## src/rtl/divider5_seq.sv

```systemverilog
// divider5_seq: sequential unsigned restoring divider, one quotient bit per clock.
// Revision: 1.0
`default_nettype none

module divider5_seq #(
   parameter int W = 5
) (
   input  logic         clk,
   input  logic         rst,
   input  logic         start,
   input  logic [W-1:0] A,
   input  logic [W-1:0] B,
   output logic [W-1:0] Q,
   output logic [W-1:0] R,
   output logic         busy,
   output logic         done,
   output logic         dz
);

   typedef enum logic [1:0] {
      IDLE = 2'd0,
      CALC = 2'd1,
      DONE = 2'd2
   } state_t;

   localparam int CW = (W > 1) ? $clog2(W) : 1;

   state_t         state;
   logic [W-1:0]   dvs;
   logic [W-1:0]   quo;
   logic [W-1:0]   rem;
   logic [CW-1:0]  cnt;

   logic [W:0]     trial;
   logic [W-1:0]   quo_nxt;
   logic [W-1:0]   rem_nxt;

   // A clear borrow bit means the shifted remainder covers the divisor.
   always_comb begin
      trial   = {rem, quo[W-1]} - {1'b0, dvs};
      quo_nxt = {quo[W-2:0], ~trial[W]};
      rem_nxt = {rem[W-2:0], quo[W-1]};
      if (!trial[W]) begin
         rem_nxt = trial[W-1:0];
      end
   end

   always_ff @(posedge clk) begin
      if (rst) begin
         state <= IDLE;
         dvs   <= '0;
         quo   <= '0;
         rem   <= '0;
         cnt   <= '0;
         Q     <= '0;
         R     <= '0;
         busy  <= 1'b0;
         done  <= 1'b0;
         dz    <= 1'b0;
      end else begin
         case (state)
            IDLE: begin
               done <= 1'b0;
               if (start) begin
                  busy <= 1'b1;
                  if (B != '0) begin
                     dvs   <= B;
                     quo   <= A;
                     rem   <= '0;
                     cnt   <= '0;
                     dz    <= 1'b0;
                     state <= CALC;
                  end else begin
                     Q     <= '1;
                     R     <= A;
                     dz    <= 1'b1;
                     done  <= 1'b1;
                     state <= DONE;
                  end
               end
            end
            CALC: begin
               quo <= quo_nxt;
               rem <= rem_nxt;
               cnt <= cnt + 1'b1;
               if (cnt == CW'(W - 1)) begin
                  Q     <= quo_nxt;
                  R     <= rem_nxt;
                  done  <= 1'b1;
                  state <= DONE;
               end
            end
            DONE: begin
               done  <= 1'b0;
               busy  <= 1'b0;
               state <= IDLE;
            end
            default: begin
               done  <= 1'b0;
               busy  <= 1'b0;
               state <= IDLE;
            end
         endcase
      end
   end

endmodule

`default_nettype wire

```

## config.mk

```make
export PLATFORM = ihp-sg13g2
export DESIGN_NAME = divider5_seq
export DESIGN_NICKNAME = d
export VERILOG_FILES = /design/src/rtl/divider5_seq.sv
export SDC_FILE = /design/constraint.sdc
export NUM_CORES = 1
export LEC_CHECK = 0
export BUFFER_PORTS_ARGS = -buffer_cell sg13g2_buf_4
export CAP_MARGIN = 20
export CORE_MARGIN = 22
export CORE_UTILIZATION = 59
export CTS_CLUSTER_DIAMETER = 100
export DETAILED_ROUTE_END_ITERATION = 10
export PLACE_DENSITY = 0.82
export RECOVER_POWER = 100
export SLEW_MARGIN = 20
export SYNTH_ARGS = -nofsm -noshare
export SYNTH_HDL_FRONTEND = slang
export SYNTH_SLANG_ARGS = --single-unit
```

## constraint.sdc

```tcl
create_clock -name clk -period 1.9 [get_ports clk]
set_clock_uncertainty 0.1 [all_clocks]
set_input_delay 0.095 -clock clk [delete_from_list [all_inputs] [get_ports clk]]
set_output_delay 0.095 -clock clk [all_outputs]
set_load 0.02 [all_outputs]
```

==> impl_results.md, run 1 <==
* Average cell area after synthesis at 15.0 um2
* RSZ-0062 raised after global routing: no
* Total power at 1.55 mW
* Setup CP Type: flop to flop
* Final hold vios at 0
* Total congestion overflow at 0
* Synthesized flop and latch total at 33
* Total Nets Final at 340
* WL Metal3 at 3050 um
* Vias in the first global route at 1953
* Synth unique cells at 35
* Vias per cell at 5.78
* XOR/XNOR share of the synthesized area at 0.761%
* Worst setup EP type: flop
* CP cell instances: nand2b_1, o21ai_1, mux2_1, nor4_2, buf_1, nor4_1, nor4_2
* Synth Cell Area at 0.00382 mm2
* DRT Wirelength at 7190 um
* Initial antenna violation count at 0
* Crit path launch type: flop
* Total CTS buffers at 9
* Placement Rows at 21
* Largest area contributor in the netlist: dfrbpq_1
* CTS tree: built
* Top_reg_cell synth: dfrbpq_1
* Slowest stage delay, CP at 0.35 ns
* CP Max Fanout at 8
* Wire length on Metal2 at 4020 um
* Hold WS at 0.0378 ns
* DR iter-0 viols at 104
* Max-cap violations at 0
* Diodes inserted at 0
* Max-fanout violation count at 0
* Main combinational cell family by area after synthesis: simple AND/OR/NAND/NOR gates
* Post-route setup slack at 0.209 ns
* Fraction of layout cells with a size suffix above 1 at 7.83%
* Max VDD drop at 0.00628 V
* Final Wtd Congestion at 0.499
* Drt drc at 0
* Compound-Gate Fraction of Synth Area at 13.8%
* Clock slew at reported path FFs at 0.04 ns
* Synthesis-to-finish area growth at 16.8%
* Critical Path AT at 1.67 ns
* First-pass GRT wire length at 11800 um
* Share of the synthesized area in the top cell type at 42.4%
* WL/cell at 21.7 um
* Total I/O pin count at 26
* Mux cell area share after synthesis at 4.28%
* CTS root buffer: buf_4
* Clk buf depth at 2
* Sequential-to-total area share from yosys stat at 42.4%
* Initial Utilization at 60.0%
* Crit share post-route at 89.0%
* Leak at 137 nW
* Final ANT Viol Nets at 0
* Pre-CTS WS at 0.235 ns
* DIE WIDTH at 124 um
* Top cell by count, worst path: nor4_2
* Metal4 routed WL at 126 um
* Die span in y at 124 um
* Hold-fix buffers, CTS at 4
* H-Tree Depth at 3
* Post-CTS setup buffers at 0
* Most frequent cells in the layout: dfrbpq_1, tiehi, buf_1, nor2_1, o21ai_1
* Fin Setup TNS at 0 ns
* Post-CTS Resized at 0
* DRT Pass-1 Iters at 4
* Final Setup Violations at 0
* Core Area at 0.00636 mm2
* Pwr Density at 347 mW/mm2
* DP Wirelength at 5590 um
* Worst-Margin Slew at 0.370 ns
* Tapcell count at 0
* Die area at 0.0155 mm2
* DR vias at 1920
* Top cells by area, synth: dfrbpq_1, o21ai_1, a21oi_1, nor2_1, mux2_1
* Hold Path Class: primary input to flop
* Post-synthesis cell count at 255
* Achievable Freq at 592 MHz
* Synth warnings at 1
* Fin crit period at 1.69 ns
* Slew HR at 85.2%
* Post-synthesis simple-gate area fraction at 32.2%
* Worst-skew pair later-pin latency at 0.22 ns
* Final slew viol count at 0
* Outcome: finished clean
* Worst path required time at 1.88 ns
* GRT Total Usage at 6.71%
* Largest net degree at the start of global routing at 9
* CTS sink count at 33
* Crit-path slowest cell: nor4_2
* I/O Buffers at 25
[metrics by stage]
stage,cells,util [%],cell area (um2)
2_1_floorplan,287,-,4050
3_3_place_gp,312,68.3,4340
3_5_place_dp,312,68.3,4340
4_1_cts,332,71.9,4580
5_1_grt,332,70.0,4460
6_report,332,70.0,4460
[sequential cells by signal, summed over array words and instances, names as in the netlist]
signal  flops
Q           5
R           5
dvs         5
quo         5
rem         5
cnt         3
state       2
busy        1
done        1
dz          1
[cell type report]
type | count | area (um2)
tie | 33 | 240
inverter | 15 | 81.6
clock buffer | 9 | 131
clock inverter | 7 | 38.1
timing repair buffer | 42 | 421
sequential | 33 | 1620
multi-input combinational | 193 | 1930
fill | 330 | 1910
[layer usage]
layer	track usage, %	share of wire (%)	vias to the layer above
Metal1	-	-	1041
Metal2	17.2	56	846
Metal3	10.5	42	31
Metal4	0	1.8	2
Metal5	0	0.014	-
[final timing paths]
| path | start | slack, ns | end | cells past startpoint |
|---|---|---|---|---|
| setup / recovery | rem[2]$_SDFFE_PP0P_ | 0.21 | R[2]$_SDFFE_PP0P_ | 7 |
| hold / removal | B[3] | 0.04 | dvs[3]$_SDFFE_PP0P_ | 3 |
| setup reg to reg | rem[2]$_SDFFE_PP0P_ | 0.21 | R[2]$_SDFFE_PP0P_ | 7 |
| hold reg to reg | busy$_SDFFE_PP0P_ | 0.19 | busy$_SDFFE_PP0P_ | 2 |
[worst max-delay path: cells and delay by family, from the launching register on]
kind | cells | cell delay [ns]
AND/OR/NAND/NOR | 4 | 0.67
flip-flops | 1 | 0.24
buffers and inverters | 1 | 0.21
multiplexers | 1 | 0.20
AO/OA/AOI/OAI | 1 | 0.14
[cell usage after synthesis (3+ instances only)]
cell,count
mux2_1,9
a21o_1,3
buf_8,3
nand3b_1,5
a21oi_1,21
nand4_1,6
buf_1,6
a221oi_1,3
nor4_1,3
nor3_1,15
and2_1,15
nand2b_1,8
or4_1,3
a22oi_1,3
nand2_1,13
nand3_1,15
o21ai_1,23
or2_1,3
nor4_2,3
inv_1,15
nor2b_1,4
dfrbpq_1,33
nor2_1,25
[power breakdown]
part	internal, mW	total (mW)	switching, mW
Combinational	0.0817	0.190	0.108
Sequential	0.974	0.995	0.0214
Clock	0.184	0.361	0.177
Total	1.24	1.55	0.306
[cells by family after synthesis]
logic type | after synthesis
AOI/OAI and AO/OA | 54
xor gates and xnor gates | 2
buffers and inverters | 28
DFF | 33
muxes | 9
other | 1
and+or+nand+nor | 128
Power figures use the tool's default switching activity.
==> inputs of run 2 (changes only) <==
--- a/config.mk
+++ b/config.mk
@@ -12,7 +12,7 @@
 export CTS_CLUSTER_DIAMETER = 100
 export DETAILED_ROUTE_END_ITERATION = 10
 export PLACE_DENSITY = 0.82
-export RECOVER_POWER = 100
+export RECOVER_POWER = 50
 export SLEW_MARGIN = 20
 export SYNTH_ARGS = -nofsm -noshare
 export SYNTH_HDL_FRONTEND = slang
==> impl_results.md, run 2 (same netlist as run 1, synthesis figures left out) <==
* Final hold vios at 0 (unchanged)
* Crit-path slowest cell: nor4_2
* Worst path required time at 1.88 ns (about the same)
* Dpl cell area at 0.00434 mm2 (unchanged)
* Largest net degree at the start of global routing at 9 (unchanged)
* Net Sw Power at 0.306 mW (about the same)
* HP Start: B[3]
* Fin Setup TNS at 0 ns (unchanged)
* Combinational Power Share at 12.4% (about the same)
* Synthesis-to-finish area growth at 17.3%
* Setup CP Type: flop to flop
* Max-cap violations at 0 (unchanged)
* RSZ-0062 raised after global routing: no
* Hold WS at 0.0396 ns (+0.00173 ns)
* Placement Rows at 21 (unchanged)
* Tapcell count at 0 (unchanged)
* CTS sink count at 33 (unchanged)
* Drt drc at 0 (unchanged)
* CP Capture Point: R[2]$_SDFFE_PP0P_
* Die span in y at 124 um (unchanged)
* Final ANT Viol Nets at 0 (unchanged)
* Initial Utilization at 60.0% (unchanged)
* First-pass GRT wire length at 11800 um (unchanged)
* Fraction of layout cells with a size suffix above 1 at 8.73% (+0.90 points)
* Max VDD drop at 0.00628 V (about the same)
* Vias in the first global route at 1953 (unchanged)
* Total CTS buffers at 9 (unchanged)
* Clk buf depth at 2 (unchanged)
* Worst-skew pair later-pin latency at 0.22 ns (about the same)
* Crit share post-route at 88.7% (-0.26 points)
* Outcome: finished clean
* R2R Setup Slk at 0.21 ns (about the same)
* Cell family with most CP delay: simple AND/OR/NAND/NOR gates
* Clock share of power at 23.3% (about the same)
* Diodes inserted at 0 (unchanged)
* CTS root buffer: buf_4
* Post-CTS Resized at 0 (unchanged)
* Fin crit period at 1.69 ns (-0.00493 ns)
* Worst setup startpoint: rem[2]$_SDFFE_PP0P_
* DR vias at 1909 (-0.57%)
* Worst setup EP type: flop
* GRT Total Usage at 6.71% (unchanged)
* CTS tree: built
* DRT Pass-1 Iters at 4 (unchanged)
* Hold Path Class: primary input to flop
* Crit path launch type: flop
* Initial antenna violation count at 0 (unchanged)
* Achievable Freq at 593 MHz (+0.29%)
* WL/cell at 21.6 um (about the same)
* CP Max Fanout at 8 (unchanged)
* CP cell instances: nand2b_1, o21ai_1, mux2_1, nor4_2, buf_1, nor4_2, nor4_2
* H-Tree Depth at 3 (unchanged)
* DIE WIDTH at 124 um (unchanged)
* Die area at 0.0155 mm2 (unchanged)
* Worst flop-to-flop path startpoint: rem[2]$_SDFFE_PP0P_
* Final Setup Violations at 0 (unchanged)
* Total I/O pin count at 26 (unchanged)
* RR Endpoint: R[2]$_SDFFE_PP0P_
* Int Pwr at 1.24 mW (about the same)
* Post-route cell area at 0.00448 mm2 (+0.45%)
* R2R depth at 7 (unchanged)
* Critical Path AT at 1.67 ns (about the same)
* Total congestion overflow at 0 (unchanged)
* DR iter-0 viols at 107 (+2.9%)
* Total Nets Final at 340 (unchanged)
* Leak at 137 nW (-0.59%)
* Final Wtd Congestion at 0.499 (unchanged)
* Slew HR at 85.2% (about the same)
* Slowest stage delay, CP at 0.35 ns (about the same)
* Post-CTS setup buffers at 0 (unchanged)
* Total power at 1.55 mW (about the same)
* Top cell by count, worst path: nor4_2
* Pwr Density at 345 mW/mm2 (-0.44%)
* Critical path buffers and inverters at 1 (unchanged)
* DP Wirelength at 5590 um (unchanged)
* Sequential cell fraction of total power at 64.4% (about the same)
* Final slew viol count at 0 (unchanged)
* Vias per cell at 5.75 (-0.57%)
* Max-fanout violation count at 0 (unchanged)
* Clock slew at reported path FFs at 0.04 ns (about the same)
* Critical path depth at 7 (unchanged)
* Most frequent cells in the layout: dfrbpq_1, tiehi, buf_1, nor2_1, o21ai_1
* I/O Buffers at 25 (unchanged)
* Core Area at 0.00636 mm2 (unchanged)
* DRT Wirelength at 7180 um (about the same)
* Switching fraction of total power at 19.8% (about the same)
* Worst-Margin Slew at 0.372 ns (+0.00147 ns)
-- run 2: timing repair --
item,CTS,global route
hold endpoints to repair,5,0
hold buffers,4,0
setup endpoints to repair,0,0
-- run 2: worst min path at each step --
stage | slack [ns] | to | cells after the start
6_report | 0.04 | dvs[3]$_SDFFE_PP0P_ | 3
5_1_grt | 0.02 | dvs[4]$_SDFFE_PP0P_ | 3
4_1_cts | 0.02 | dvs[3]$_SDFFE_PP0P_ | 3
3_5_place_dp | 0.19 | busy$_SDFFE_PP0P_ | 2
3_3_place_gp | 0.18 | busy$_SDFFE_PP0P_ | 2
2_1_floorplan | 0.12 | done$_SDFFE_PP0P_ | 2
-- run 2: power by group through the flow --
stage	Sequential, mW	Clock (mW)	Combinational, mW
CTS	0.995	0.371	0.193
global placement	1.01	0	0.182
global route	0.998	0.401	0.210
finish	0.995	0.360	0.191
floorplan	1.00	0	0.146
detailed placement	1.01	0	0.187
-- run 2: routing by layer --
metal / track usage, % / vias up / wire length, um
Metal5: 0 / - / 1
Metal2: 17.2 / 834 / 3990
Metal1: - / 1039 / -
Metal4: 0 / 2 / 148
Metal3: 10.5 / 34 / 3040
-- run 2: final cells by class --
type	instances	area [um2]
fillers	328	1890
tie cells	33	240
clock buffers	9	131
flip-flops and latches	33	1620
clock inverters	7	38.1
multi-input cells	193	1950
inverters	15	81.6
repair buffers	42	421
-- run 2: worst reg2reg max path: cells and delay by family (launching register included) --
family | cells | stage delay [ns]
and+or+nand+nor | 4 | 0.66
DFF | 1 | 0.24
buffers and inverters | 1 | 0.22
muxes | 1 | 0.20
AOI/OAI and AO/OA | 1 | 0.14
-- run 2: metrics by stage --
stage / setup WS (ns) / std cells / utilization [%]
6_report: 0.214 / 332 / 70.3
5_1_grt: 0.0993 / 332 / 70.3
4_1_cts: 0.215 / 332 / 71.9
3_5_place_dp: 0.235 / 312 / 68.3
3_3_place_gp: 0.315 / 312 / 68.3
2_1_floorplan: 0.510 / 287 / -
==> inputs of run 3 (changes only) <==
--- a/config.mk
+++ b/config.mk
@@ -11,7 +11,7 @@
 export CORE_UTILIZATION = 59
 export CTS_CLUSTER_DIAMETER = 100
 export DETAILED_ROUTE_END_ITERATION = 10
-export PLACE_DENSITY = 0.82
+export PLACE_DENSITY = 0.92
 export RECOVER_POWER = 50
 export SLEW_MARGIN = 20
 export SYNTH_ARGS = -nofsm -noshare
==> constraint.sdc (replaced) <==
create_clock -name clk -period 1.75 [get_ports clk]
set_clock_uncertainty 0.1 [all_clocks]
set_input_delay 0.0875 -clock clk [delete_from_list [all_inputs] [get_ports clk]]
set_output_delay 0.0875 -clock clk [all_outputs]
set_load 0.02 [all_outputs]
==> impl_results.md, run 3 (same netlist as run 1, synthesis figures left out) <==
* Final hold vios at 0 (unchanged)
* Max-cap violations at 0 (unchanged)
* CP Max Fanout at 8 (unchanged)
* Worst flop-to-flop path startpoint: rem[2]$_SDFFE_PP0P_
* Achievable Freq at 637 MHz (+7.4%)
* Dpl cell area at 0.00436 mm2 (+0.33%)
* First-pass GRT wire length at 12300 um (+4.5%)
* Cell family with most CP delay: simple AND/OR/NAND/NOR gates
* Crit share post-route at 89.7% (+0.98 points)
* R2R depth at 7 (unchanged)
* Fin crit period at 1.57 ns (-0.116 ns)
* DRT Pass-1 Iters at 4 (unchanged)
* CP cell instances: nand2b_1, o21ai_1, mux2_1, nor4_2, buf_1, or4_2, nand4_1
* Tapcell count at 0 (unchanged)
* Hold WS at 0.0270 ns (-0.0126 ns)
* Metal4 routed WL at 344 um (+130%)
* Outcome: finished clean
* Diodes inserted at 0 (unchanged)
* Worst path required time at 1.73 ns (-0.15 ns)
* Vias per cell at 6.02 (+4.7%)
* Post-CTS setup buffers at 0 (unchanged)
* I/O Buffers at 25 (unchanged)
* Clk buf depth at 2 (unchanged)
* Drt drc at 0 (unchanged)
* Fraction of layout cells with a size suffix above 1 at 8.66% (-0.078 points)
* Die area at 0.0155 mm2 (unchanged)
* Core Area at 0.00636 mm2 (unchanged)
* RSZ-0062 raised after global routing: no
* Worst-skew pair later-pin latency at 0.23 ns (about the same)
* Hold Path Class: primary input to flop
* Largest net degree at the start of global routing at 9 (unchanged)
* R2R Setup Slk at 0.18 ns (-0.03 ns)
* Multi-input logic area at 0.00195 mm2 (unchanged)
* Leak at 140 nW (+2.5%)
* Placed Cells at 314 (+0.64%)
* Post-route cell area at 0.00451 mm2 (+0.69%)
* Initial Utilization at 60.0% (unchanged)
* Total I/O pin count at 26 (unchanged)
* Initial antenna violation count at 0 (unchanged)
* Final ANT Viol Nets at 0 (unchanged)
* Total CTS buffers at 9 (unchanged)
* Final slew viol count at 0 (unchanged)
* Critical Path AT at 1.55 ns (-0.12 ns)
* CTS sink count at 33 (unchanged)
* Critical path buffers and inverters at 1 (unchanged)
* Most frequent cells in the layout: dfrbpq_1, tiehi, buf_1, nor2_1, o21ai_1
* WL/cell at 22.1 um (+2.3%)
* Slew HR at 85.4% (+0.19 points)
* DR iter-0 viols at 120 (+12%)
* Max layer used: Metal4
* DR vias at 2016 (+5.6%)
* DIE WIDTH at 124 um (unchanged)
* CTS tree: built
* Hold EP: dvs[4]$_SDFFE_PP0P_
* Worst-Margin Slew at 0.367 ns (-0.00480 ns)
* Vias in the first global route at 2060 (+5.5%)
* Fillers at 300 (-8.5%)
* Max VDD drop at 0.00349 V (-44%)
* GRT Total Usage at 7.02% (+0.31 points)
* Die span in y at 124 um (unchanged)
* Final Setup Violations at 0 (unchanged)
* WHS Path Cells at 3 (unchanged)
* Wire length on Metal2 at 4060 um (+1.6%)
* Total congestion overflow at 0 (unchanged)
* Setup CP Type: flop to flop
* WL Metal3 at 3010 um (-1.0%)
* Final Wtd Congestion at 0.492 (-1.4%)
* Total Nets Final at 343 (+0.88%)
* H-Tree Depth at 3 (unchanged)
* Synthesis-to-finish area growth at 18.1%
* HP Start: B[4]
* Crit path launch type: flop
* DRT Wirelength at 7410 um (+3.2%)
* Fin util at 70.8% (+0.48 points)
* Pwr Density at 375 mW/mm2 (+8.5%)
* Max-fanout violation count at 0 (unchanged)
* Clock slew at reported path FFs at 0.04 ns (about the same)
* CTS root buffer: buf_4
* DP Wirelength at 5720 um (+2.5%)
* Layout Cells excl Fill at 335 (+0.90%)
* Worst setup EP type: flop
* Register cell area after layout at 0.00162 mm2 (unchanged)
* Fin Setup TNS at 0 ns (unchanged)
* RR Endpoint: rem[2]$_SDFFE_PP0P_
* Crit-path slowest cell: dfrbpq_1
* Slowest stage delay, CP at 0.25 ns (-0.10 ns)
* Placement Rows at 21 (unchanged)
run 3: changes by cell type in the layout (fill, tap and decap cells not counted), sizes merged:
cell         change
dlygate4sd3      +1
buf              +2
run 3: layout make-up:
| class | count | area share, % |
|---|---|---|
| clock buffer | 9 | 2.90 |
| clock inverter | 7 | 0.845 |
| inverter | 15 | 1.81 |
| multi-input combinational | 193 | 43.2 |
| sequential | 33 | 35.9 |
| tie | 33 | 5.31 |
| timing repair buffer | 45 | 10.0 |
run 3: power by group:
part,internal (mW),switching (mW)
logic,0.0917,0.120
registers,1.06,0.0220
clock network,0.200,0.197
run 3: timing repair:
action	CTS	global route
hold endpoints to repair	5	0
gates resized for setup	0	0
endpoints found under the setup margin	0	0
hold buffers	5	0
run 3: routing by layer:
metal	vias to the layer above	track usage (%)
Metal4	0	0
Metal5	-	0
Metal3	74	10.0
Metal1	1049	-
Metal2	893	19.2
run 3: worst reg2reg max path: cells and delay by family (launching register included):
kind,cells,stage delay [ns]
flip-flops,1,0.25
multiplexers,1,0.21
AND/OR/NAND/NOR,4,0.55
buffers and inverters,1,0.17
AO/OA/AOI/OAI,1,0.15
run 3: per-stage QoR:
stage | setup slack (ns) | total power [mW]
2_1_floorplan | 0.360 | 1.25
3_3_place_gp | 0.305 | 1.29
3_5_place_dp | 0.223 | 1.29
4_1_cts | 0.210 | 1.70
5_1_grt | 0.108 | 1.75
6_report | 0.180 | 1.69
run 3: how the worst max path moves through the flow:
stage	depth (start not counted)	startpoint	slack [ns]	to
2_1_floorplan	7	rem[2]$_SDFFE_PP0P_	0.36	R[0]$_SDFFE_PP0P_
3_3_place_gp	7	rem[2]$_SDFFE_PP0P_	0.30	R[0]$_SDFFE_PP0P_
3_5_place_dp	7	rem[2]$_SDFFE_PP0P_	0.22	rem[2]$_SDFFE_PP0P_
4_1_cts	7	rem[2]$_SDFFE_PP0P_	0.21	R[0]$_SDFFE_PP0P_
5_1_grt	7	rem[2]$_SDFFE_PP0P_	0.11	R[0]$_SDFFE_PP0P_
6_report	7	rem[2]$_SDFFE_PP0P_	0.18	rem[2]$_SDFFE_PP0P_
